[src/rtl/screen_reader.sv]
// Walks the Hack screen region word by word and serializes each word into
// single-pixel beats on a valid/ready stream, LSB (leftmost pixel) first.
module screen_reader #(
  parameter int unsigned WIDTH         = 16,
  parameter int unsigned WORDS_PER_ROW = 32,
  parameter int unsigned ROWS          = 256,
  parameter int unsigned ADDR_W        = 13
) (
  input  logic              clk,
  input  logic              reset,
  input  logic              start,
  output logic [ADDR_W-1:0] mem_addr,
  input  logic [WIDTH-1:0]  mem_data,
  output logic              pixel,
  output logic              pixel_valid,
  input  logic              pixel_ready,
  output logic              pixel_first,
  output logic              pixel_last,
  output logic              busy,
  output logic              frame_done
);

  localparam int unsigned       CntW     = (WIDTH > 1) ? $clog2(WIDTH) : 1;
  localparam logic [CntW-1:0]   LastBit  = CntW'(WIDTH - 1);
  localparam logic [ADDR_W-1:0] LastAddr = ADDR_W'(WORDS_PER_ROW * ROWS - 1);
  localparam logic [ADDR_W-1:0] RowWords = ADDR_W'(WORDS_PER_ROW);

  typedef enum logic [1:0] {StIdle, StFetch, StShift} state_e;

  state_e            state_q, state_d;
  logic [ADDR_W-1:0] addr_q, addr_d;
  logic [WIDTH-1:0]  shift_q, shift_d;
  logic [CntW-1:0]   cnt_q, cnt_d;
  logic              done_q, done_d;
  logic              last_bit, last_word;

  assign last_bit  = (cnt_q == LastBit);
  assign last_word = (addr_q == LastAddr);

  always_comb begin
    state_d = state_q;
    addr_d  = addr_q;
    shift_d = shift_q;
    cnt_d   = cnt_q;
    done_d  = 1'b0;
    unique case (state_q)
      StIdle: begin
        if (start) begin
          addr_d  = '0;
          state_d = StFetch;
        end
      end
      StFetch: begin
        // Word is captured here, so later CPU writes cannot disturb its beats.
        shift_d = mem_data;
        cnt_d   = '0;
        state_d = StShift;
      end
      StShift: begin
        if (pixel_ready) begin
          shift_d = shift_q >> 1;
          cnt_d   = cnt_q + CntW'(1);
          if (last_bit) begin
            if (last_word) begin
              state_d = StIdle;
              done_d  = 1'b1;
            end else begin
              addr_d  = addr_q + ADDR_W'(1);
              state_d = StFetch;
            end
          end
        end
      end
      default: state_d = StIdle;
    endcase
  end

  always_ff @(posedge clk) begin
    if (reset) begin
      state_q <= StIdle;
      addr_q  <= '0;
      shift_q <= '0;
      cnt_q   <= '0;
      done_q  <= 1'b0;
    end else begin
      state_q <= state_d;
      addr_q  <= addr_d;
      shift_q <= shift_d;
      cnt_q   <= cnt_d;
      done_q  <= done_d;
    end
  end

  // All outputs are decoded from registered state only; nothing depends on pixel_ready.
  always_comb begin
    pixel_valid = (state_q == StShift);
    pixel       = pixel_valid & shift_q[0];
    pixel_first = pixel_valid && (cnt_q == '0) && ((addr_q % RowWords) == '0);
    pixel_last  = pixel_valid && last_bit && last_word;
    busy        = (state_q != StIdle);
    frame_done  = done_q;
    mem_addr    = addr_q;
  end

endmodule

[config.mk]
export PLATFORM = ihp-sg13g2
export DESIGN_NAME = screen_reader
export DESIGN_NICKNAME = d
export VERILOG_FILES = /design/src/rtl/screen_reader.sv
export SDC_FILE = /design/constraint.sdc
export NUM_CORES = 1
export LEC_CHECK = 0
export ABC_AREA = 1
export BUFFER_PORTS_ARGS = -buffer_cell sg13g2_buf_2
export CAP_MARGIN = 20
export CORE_MARGIN = 20
export CORE_UTILIZATION = 34
export CTS_BUF_LIST = sg13g2_buf_8
export DETAILED_ROUTE_END_ITERATION = 7
export PLACE_DENSITY = 0.51
export SYNTH_ARGS = -nofsm -noshare
export SYNTH_HDL_FRONTEND = slang
export SYNTH_SLANG_ARGS = --single-unit
[constraint.sdc]
create_clock -name clk -period 4.09 [get_ports clk]
set_clock_uncertainty 0.15 [all_clocks]
set_input_delay 0.409 -clock clk [delete_from_list [all_inputs] [get_ports clk]]
set_output_delay 0.409 -clock clk [all_outputs]
set_load 0.01 [all_outputs]
Word-level counts from Yosys, hierarchy flattened

Index checks and enable logic that the tools add are counted.

Output and inout port bits: 19
Bits of input ports: 20
Register bits after elaboration: 36

Eq/ne operators: 8
Reductions and logical operators: 14
Add/sub/neg operators: 2
Multiplexer cells: 15
Bitwise gates (word level): 4

Operator list:

| operator                | number |
|---|---|
| $mux W13                | 4 |
| $pmux W16 S2            | 1 |
| $pmux W13 S2            | 1 |
| $mux W16                | 1 |
| $add A13 B1 Y13 const B | 1 |
| $eq A13 B13 Y1 const B  | 1 |
| $logic_not A13 Y1       | 1 |
| $pmux W4 S2             | 1 |
| $mux W2                 | 3 |
| $pmux W2 S3             | 1 |
| $reduce_bool A2 Y1      | 3 |
| $reduce_and A5 Y1       | 1 |
| $add A4 B1 Y4 const B   | 1 |
| $eq A4 B4 Y1 const B    | 1 |
| $logic_and A1 B1 Y1     | 4 |
| $logic_not A4 Y1        | 1 |
| $mux W4                 | 1 |
| $ne A2 B1 Y1 const B    | 2 |
| $ne A2 B2 Y1 const B    | 2 |
| $reduce_or A4 Y1        | 1 |
| $not A1 Y1              | 3 |
| $reduce_and A3 Y1       | 1 |
| $eq A2 B1 Y1 const B    | 1 |
| $eq A2 B2 Y1 const B    | 1 |
| other kinds (4)         | 5 |

Depth between registers and ports, before layout

Gate-level depths: netlist of run 1.

Word-level depth: 5
Gate-level depth with buffers: 14
Depth with buffers taken out: 13

Worst setup path after synthesis of run 1

No wires, ideal clock.

Path type: register -> output
Start: register addr_q[0] (netlist: mem_addr[0])
End: output port pixel_last
Cell stages (with the launch flop): 9
Data arrival time: 1.076 ns
Setup slack: 2.455 ns
Buffers on the path: 0
Path through: dfrbpq_1 nand2_2 nor3_2 nand3_1 nor3_2 nand3_1 nor3_2 nand2_1 nor2_1

Cells in the longest elaborated chain, start to end: 2

RTL lines:

| what                   | line | text |
|---|---|---|
| start, declared        | 31   | `logic [ADDR_W-1:0] addr_q, addr_d;` |
| start signal, assigned | 87   | `addr_q <= addr_d;` |
| $eq A13 B13 Y1         | 38   | `assign last_word = (addr_q == LastAddr);` |
| $logic_and A1 B1 Y1    | 99   | `pixel_last = pixel_valid && last_bit && last_word;` |
| end, declared          | 18   | `output logic pixel_last,` |

No other way between the ends.

Worst setup path after layout of run 1

Same ends and word-level chain as after synthesis.

==> results of run 1 <==
flip-flops by register name, summed over array words and instances, names as in the netlist:
signal and flops:
cnt_q 4, frame_done 1, mem_addr 13, shift_q 16
state_q 2
through the flow:
step           util [%]  hold WS [ns]  setup slack, ns
6_report           44.1         0.154             2.02
2_1_floorplan         -         0.125             2.45
4_1_cts            44.1         0.163             1.98
3_5_place_dp       41.8         0.155             2.13
5_1_grt            44.1         0.189             1.83
3_3_place_gp       41.8         0.162             2.11
cell families after synthesis:
family / count (synthesis) / share of synthesized area, %
other cells: 1 / 0.201
simple gates: 107 / 25.1
compound gates: 71 / 18.1
buf+inv: 42 / 7.74
flops: 36 / 48.8
layout make-up:
type                       count  share of cell area, %
tie                           36                   5.87
timing repair buffer          55                   10.5
clock buffer                   9                   4.77
inverter                      29                   3.63
sequential                    36                   39.6
clock inverter                 4                  0.489
multi-input combinational    178                   35.1
worst register-to-register path: cells and delay by family (launching register included):
| family | cells | stage delay [ns] |
|---|---|---|
| flops | 1 | 0.21 |
| simple gates | 3 | 0.39 |
| buf+inv | 6 | 0.93 |
| compound gates | 2 | 0.16 |
placed cells by master (no fill, tap or decap), drive strengths merged:
master	netlist	layout
nand2b	1	1
a221oi	1	1
nor2	29	29
inv	29	33
a21oi	47	47
nand3b	1	1
nand3	15	15
nor4	1	1
a22oi	2	2
nand4	3	3
tiehi	1	36
nor2b	17	17
o21ai	21	21
dfrbpq	36	36
and3	1	1
nand2	30	30
nor3	9	9
buf	13	64
power groups by stage:
stage	clock, mW	combinational [mW]	sequential (mW)
after CTS	0.273	0.209	0.590
after global placement	0	0.207	0.595
after floorplan	0	0.142	0.591
after global routing	0.286	0.236	0.594
after detailed placement	0	0.207	0.594
final	0.265	0.205	0.589
metal layers:
metal	routed length (um)	vias up	track usage [%]
Metal5	0	-	0
Metal4	139	0	0
Metal3	3320	18	8.56
Metal2	3530	785	11.9
Metal1	-	1022	-
path summary, 6_finish.rpt:
kind | slack [ns] | cells after the start | start | to
setup reg to reg | 2.11 | 11 | state_q[1]$_SDFFE_PP0P_ | shift_q[14]$_SDFFE_PP0P_
hold / removal | 0.15 | 1 | cnt_q[0]$_SDFFE_PP0P_ | cnt_q[0]$_SDFFE_PP0P_
setup / recovery | 2.02 | 9 | mem_addr[0]$_SDFFE_PP0P_ | pixel_last
hold reg to reg | 0.15 | 1 | cnt_q[0]$_SDFFE_PP0P_ | cnt_q[0]$_SDFFE_PP0P_
==> results_dict.tcl, run 1 <==
set metrics [dict create \
    yosys_warnings 1 \
    grt_antenna_before_repair 0 \
    core_um2 10100 \
    cts-htree-levels 3 \
    worst_pin_slew_ns 0.239 \
    avgSynthCellArea_um2 14.0 \
    wl_um 6990 \
    critPathKind "flop to output port" \
    clock_tree.buffer_depth 2 \
    num_rows 26 \
    synth_top_area_share_pct 48.8 \
    yosys.area.top_type "dfrbpq_1" \
    die_w_um 143 \
    wl_per_cell_um 20.1 \
    grt_pass1_wl_um 11400 \
    path_cells "nand2_2 > nor3_2 > nand3_1 > nor3_2 > nand3_1 > nor3_2 > nand2_1 > nor2_1 > buf_2" \
    ctsResizeCount 0 \
    gp_congestion 0.482 \
    syn_inst 257 \
    setup_viol 0 \
    fin_nets 365 \
    leakagePower_nw 361 \
    clk_latency_ns 0.17 \
    p_int_uw 801 \
    dp_cells 334 \
    root_buffer "buf_8" \
    hpwl_um 5430 \
    fanout_violations 0 \
    cts_tree "done" \
    maxSlewHeadroom_pct 90.5 \
    cp.arrival_ns 1.51 \
    vias 1825 \
    synth_common_cells "47 x a21oi_1, 36 x dfrbpq_1, 29 x nor2_1" \
    status "completed" \
    period_share_pct 50.7 \
    vias_per_cell 5.26 \
    pin_count 39 \
    first_pass_iters 4 \
    yosysSeqAreaShare_pct 48.8 \
    fill_cells 686 \
    critPathTopFamily "simple AND/OR/NAND/NOR gates" \
    num_antenna_cells 0 \
    pwr-share-comb_pct 19.4 \
    max-vdd-ir-drop_v 0.00308 \
    die_h_um 143 \
    rsz0062_at_grt "false" \
    post_dp_cell_area_um2 4210 \
    start_util_pct 35.8 \
    synth_most_common_cell "a21oi_1" \
    multi_input_area_um2 1560 \
    startpoint_type "flop" \
    final_max_slew_viol_count 0 \
    final_cell_count_no_fill 347 \
    pwr-share-seq_pct 55.6 \
    fin_area_um2 4450 \
    period_minus_slack_ns 2.07 \
    cpMaxStageDelayCell "dfrbpq_1" \
    max_freq_ghz 0.482 \
    p_total_mw 1.06 \
    syn_area_um2 3610 \
    critPathCaptureType "output port" \
    grtUsageTotal_pct 5.01 \
    seq_area_um2 1760 \
    slowest_delay_ns 0.23 \
    clk_pin_slew_ns 0.03 \
    hold_viol 0 \
    synth_area_leaders "dfrbpq_1 49%, a21oi_1 12%, nor2_1 5.8%" \
    maxCapViolations 0 \
    p_sw_share_pct 24.4 \
    hold_class "flop to flop" \
    taps 0 \
    postCtsHoldBufs 0 \
    ys.flop_type "dfrbpq_1" \
    clkPwrFrac_pct 25.1 \
    cts_setup_buffers 0 \
    io_buffers 38 \
    grt.overflow.total 0 \
    numCtsBuffers 9 \
    critPathBufInv 1 \
    switchingPower_uw 258 \
    yosysUniqueCellTypes 23 \
    grt_max_degree 9 \
    setup_tns_ns 0 \
    die-area_um2 20500 \
    clock-sinks 36 \
    grt_pass1_vias 1979 \
    areaGrowthSynthToFinish_pct 23.2 \
    power_density_nw_per_um2 238 \
    route.detailed.drc 0 \
    worst_path_most_repeated_cell "nor3_2" \
    ys_ff_latch 36 \
    drt_iter0_markers 103 \
    drive_gt1_share_pct 15.6 \
    cp.required_ns 3.53 \
    cp_max_fo 5 \
    drtAntennaViolNets 0 \
]
(Power assumes the default switching activity.)
==> run 2: changes to the inputs <==
- PLACE_DENSITY: 0.51 -> 0.53
- clock period: 4.09 -> 1.7 ns (I/O delays scaled with it)
==> results_dict.tcl, run 2 (synthesis gave the netlist of run 1 again) <==
set metrics [dict create \
    leakagePower_nw 349 \
    rsz0062_at_grt "true" \
    violations "negative setup slack" \
    fin_area_um2 4690 \
    numCtsBuffers 9 \
    taps 0 \
    final_common_cell "a21oi_1" \
    cts_tree "done" \
    crit_start "mem_addr[0]$_SDFFE_PP0P_" \
    hpwl_um 5400 \
    final_max_slew_viol_count 0 \
    cp_max_fo 8 \
    setup_viol 7 \
    worst_pin_slew_ns 0.178 \
    die_w_um 143 \
    grt_antenna_before_repair 0 \
    cp.arrival_ns 1.62 \
    critPathCaptureType "flop" \
    max-vdd-ir-drop_v 0.00623 \
    cpMaxStageDelayCell "dfrbpq_2" \
    hold_viol 0 \
    route.detailed.drc 0 \
    wl_per_cell_um 19.2 \
    pin_count 39 \
    p_total_mw 2.64 \
    die-area_um2 20500 \
    critPathTopFamily "simple AND/OR/NAND/NOR gates" \
    fin_nets 379 \
    crit_cells 12 \
    cts-htree-levels 3 \
    slowest_delay_ns 0.19 \
    vias_per_cell 5.09 \
    grt_max_degree 9 \
    root_buffer "buf_8" \
    path_cells "nand2_2 > nor3_2 > nand3_1 > nor3_2 > nand3_1 > nor3_2 > nand3_1 > nand2_2 > buf_8 > nand2_1 > nand2_1 > nor2_1" \
    crit_path_end "mem_addr[2]$_SDFFE_PP0P_" \
    num_antenna_cells 0 \
    grtUsageTotal_pct 5.03 \
    r2r_setup_slack_ns -0.02 \
    clk_pin_slew_ns 0.03 \
    status "finished with violations" \
    grt_pass1_vias 1859 \
    clk_latency_ns 0.17 \
    drt_iter0_markers 107 \
    maxCapViolations 0 \
    max_freq_ghz 0.582 \
    first_pass_iters 4 \
    reg2regPathDepth 12 \
    drtAntennaViolNets 0 \
    period_minus_slack_ns 1.72 \
    grt_pass1_wl_um 11100 \
    setup_tns_ns -0.0744 \
    holdWs_ns 0.0245 \
    final_cell_count_no_fill 361 \
    r2r-end "mem_addr[2]$_SDFFE_PP0P_" \
    wl_um 6950 \
    dp_cells 340 \
    clock_tree.buffer_depth 2 \
    startpoint_type "flop" \
    fin_ws_ns -0.0176 \
    start_util_pct 35.8 \
    power_density_nw_per_um2 563 \
    finish.utilization_pct 46.5 \
    num_rows 26 \
    final_cell_mix "47 x a21oi_1, 39 x buf_2, 36 x tiehi" \
    cp.required_ns 1.60 \
    vias 1836 \
    critPathKind "flop to flop" \
    die_h_um 143 \
    areaGrowthSynthToFinish_pct 30.0 \
    core_um2 10100 \
    post_dp_cell_area_um2 4340 \
    top_register "shift_q" \
    gp_congestion 0.500 \
    postCtsHoldBufs 0 \
    r2r-start "mem_addr[0]$_SDFFE_PP0P_" \
    grt.overflow.total 0 \
    dpl_worst_slack_ns 0.0407 \
    hold_class "input pin to flop" \
    drive_gt1_share_pct 20.8 \
    period_share_pct 101 \
    largest_reg_flops 16 \
    critPathBufInv 1 \
    maxSlewHeadroom_pct 92.9 \
    io_buffers 38 \
    fanout_violations 0 \
    clock-sinks 36 \
]
## run 2: worst min-delay path by stage
| stage | startpoint | to | slack (ns) | cells past startpoint |
|---|---|---|---|---|
| floorplan | reset | mem_addr[10]$_SDFFE_PP0P_ | 0.07 | 1 |
| global placement | cnt_q[0]$_SDFFE_PP0P_ | cnt_q[0]$_SDFFE_PP0P_ | 0.14 | 1 |
| detailed placement | cnt_q[0]$_SDFFE_PP0P_ | cnt_q[0]$_SDFFE_PP0P_ | 0.15 | 1 |
| CTS | reset | mem_addr[9]$_SDFFE_PP0P_ | 0.01 | 2 |
| global route | reset | mem_addr[9]$_SDFFE_PP0P_ | 0.01 | 2 |
| finish | reset | mem_addr[9]$_SDFFE_PP0P_ | 0.02 | 2 |
## run 2: repair_timing
item                       4_1_cts  5_1_grt
setup buffers                    0        8
setup endpoints to repair        0       14
resized for setup                0       18
## run 2: area by class of cell
| cell class | count | area, um2 |
|---|---|---|
| Tie cell | 36 | 261 |
| Sequential cell | 36 | 1770 |
| Clock inverter | 4 | 21.8 |
| Fill cell | 674 | 5400 |
| Timing Repair Buffer | 69 | 677 |
| Inverter | 29 | 167 |
| Clock buffer | 9 | 212 |
| Multi-Input combinational cell | 178 | 1590 |
## run 2: per-layer routing
layer | wire [um] | vias up | track usage, % | share of wire [%]
Metal3 | 3030 | 17 | 7.70 | 44
Metal1 | - | 1055 | - | -
Metal4 | 89 | 0 | 0 | 1.3
Metal2 | 3820 | 764 | 13.1 | 55
Metal5 | 0 | - | 0 | 0
## run 2: power by group
part	switching [mW]	internal, mW	total, mW
registers	0.0639	1.36	1.42
clock network	0.233	0.395	0.628
logic	0.332	0.261	0.593
==> run 3: changes to the inputs <==
==> constraint.sdc (replaced) <==
create_clock -name clk -period 1.7 [get_ports clk]
set_clock_uncertainty 0.15 [all_clocks]
set_input_delay 0.085 -clock clk [delete_from_list [all_inputs] [get_ports clk]]
set_output_delay 0.085 -clock clk [all_outputs]
set_load 0.01 [all_outputs]
==> results_dict.tcl, run 3 (synthesis gave the netlist of run 1 again) <==
set metrics [dict create \
    startpoint_type "flop" \
    drtAntennaViolNets 0 \
    cts_tree "done" \
    switchingPower_uw 641 \
    areaGrowthSynthToFinish_pct 31.8 \
    clk_latency_ns 0.17 \
    hold_class "input pin to flop" \
    largest_reg_flops 16 \
    grt_max_degree 9 \
    io_buffers 38 \
    cpMaxStageDelayCell "dfrbpq_2" \
    numCtsBuffers 9 \
    path_cells "nand2_2 > nor3_2 > nand3_1 > nor3_2 > nand3_1 > nor3_2 > nand3_1 > nand2_2 > buf_1 > nand2_1 > a21oi_1" \
    clk_pin_slew_ns 0.03 \
    grt_pass1_wl_um 11200 \
    period_share_pct 97.6 \
    clkPwrFrac_pct 23.9 \
    gp_congestion 0.504 \
    root_buffer "buf_8" \
    leakagePower_nw 352 \
    grt.overflow.total 0 \
    final_max_slew_viol_count 0 \
    power_density_nw_per_um2 557 \
    start_util_pct 35.8 \
    first_pass_iters 4 \
    pin_count 39 \
    drt_iter0_markers 95 \
    holdWs_ns 0.0127 \
    finish.utilization_pct 47.1 \
    maxCapViolations 0 \
    worst_pin_slew_ns 0.197 \
    slowest_delay_ns 0.19 \
    cts-htree-levels 3 \
    wl_per_cell_um 19.0 \
    p_int_mw 2.01 \
    final_cell_mix "46 x a21oi_1, 40 x buf_2, 36 x tiehi" \
    pwr-share-comb_pct 22.5 \
    route.detailed.drc 0 \
    die_w_um 143 \
    hpwl_um 5400 \
    top_register "shift_q" \
    pwr-share-seq_pct 53.5 \
    max-vdd-ir-drop_v 0.00291 \
    cp_max_fo 4 \
    taps 0 \
    setup_viol 0 \
    clock_tree.buffer_depth 2 \
    period_minus_slack_ns 1.66 \
    wl_um 7070 \
    fanout_violations 0 \
    rsz0062_at_grt "true" \
    maxSlewHeadroom_pct 92.2 \
    core_um2 10100 \
    status "completed" \
    critPathCaptureType "flop" \
    grt_pass1_vias 1914 \
    num_antenna_cells 0 \
    die-area_um2 20500 \
    final_common_cell "a21oi_1" \
    grtUsageTotal_pct 5.02 \
    vias_per_cell 5.14 \
    cp.arrival_ns 1.55 \
    cp.required_ns 1.59 \
    critPathKind "flop to flop" \
    drive_gt1_share_pct 19.4 \
    max_freq_ghz 0.603 \
    vias 1906 \
    die_h_um 143 \
    num_rows 26 \
    grt_antenna_before_repair 0 \
    hold_viol 0 \
    clock-sinks 36 \
    p_sw_share_pct 24.2 \
    fill_cells 627 \
    fin_nets 389 \
]
run 3: cell types whose count changed in the layout (fill, tap and decap cells not counted), moves of 2 or more:
cell / previous run / this run
buf_8: 15 / 13
buf_1: 23 / 31
nor2_2: 3 / 0
dlygate4sd3_1: 0 / 3
nor2_1: 26 / 29
run 3: cell type report:
cell class	count	area [um2]	area share, %
tie	36	261	5.49
sequential	36	1770	37.2
multi-input combinational	178	1580	33.3
timing repair buffer	79	746	15.7
clock inverter	4	21.8	0.457
inverter	29	165	3.47
clock buffer	9	212	4.46
run 3: power groups by stage:
| stage | Clock [mW] | Sequential (mW) | Combinational (mW) |
|---|---|---|---|
| global route | 0.689 | 1.43 | 0.670 |
| detailed placement | 0 | 1.43 | 0.545 |
| CTS | 0.655 | 1.42 | 0.553 |
| finish | 0.635 | 1.42 | 0.597 |
| floorplan | 0 | 1.42 | 0.341 |
| global placement | 0 | 1.43 | 0.546 |
run 3: per-layer routing:
| layer | part of all wire [%] | global-route usage, % | wire length [um] |
|---|---|---|---|
| Metal5 | 0 | 0 | 0 |
| Metal4 | 2.2 | 0 | 154 |
| Metal3 | 41 | 7.96 | 2930 |
| Metal2 | 56 | 12.7 | 3980 |
run 3: per-stage QoR:
step	cell area (um2)	TNS, ns	cells	setup WS, ns	power (mW)
after floorplan	3860	0	292	0.111	1.76
after global placement	4340	0	343	0.105	1.97
after detailed placement	4340	0	343	0.0680	1.97
after CTS	4620	0	359	0.0568	2.63
after global routing	4760	-0.411	371	-0.0858	2.79
final	4760	0	371	0.0409	2.65
run 3: worst max-delay path, delay by kind of cell, from the launching register on:
| family | cells | cell delay, ns |
|---|---|---|
| simple gates | 9 | 1.01 |
| flops | 1 | 0.19 |
| compound gates | 1 | 0.08 |
| buf+inv | 1 | 0.10 |
run 3: timing repair:
item | CTS | global route
setup buffers | 0 | 12
resized for setup | 0 | 15
hold buffers | 3 | 0
setup endpoints to repair | 0 | 12
hold endpoints to repair | 6 | 0
run 3: worst paths after layout:
check	from	end	slack (ns)	depth (start not counted)
worst max-delay path	mem_addr[0]$_SDFFE_PP0P_	mem_addr[10]$_SDFFE_PP0P_	0.04	11
worst min register to register	cnt_q[0]$_SDFFE_PP0P_	cnt_q[0]$_SDFFE_PP0P_	0.16	1
worst min-delay path	mem_data[4]	shift_q[4]$_SDFFE_PP0P_	0.01	4
worst max register to register	mem_addr[0]$_SDFFE_PP0P_	mem_addr[10]$_SDFFE_PP0P_	0.04	11
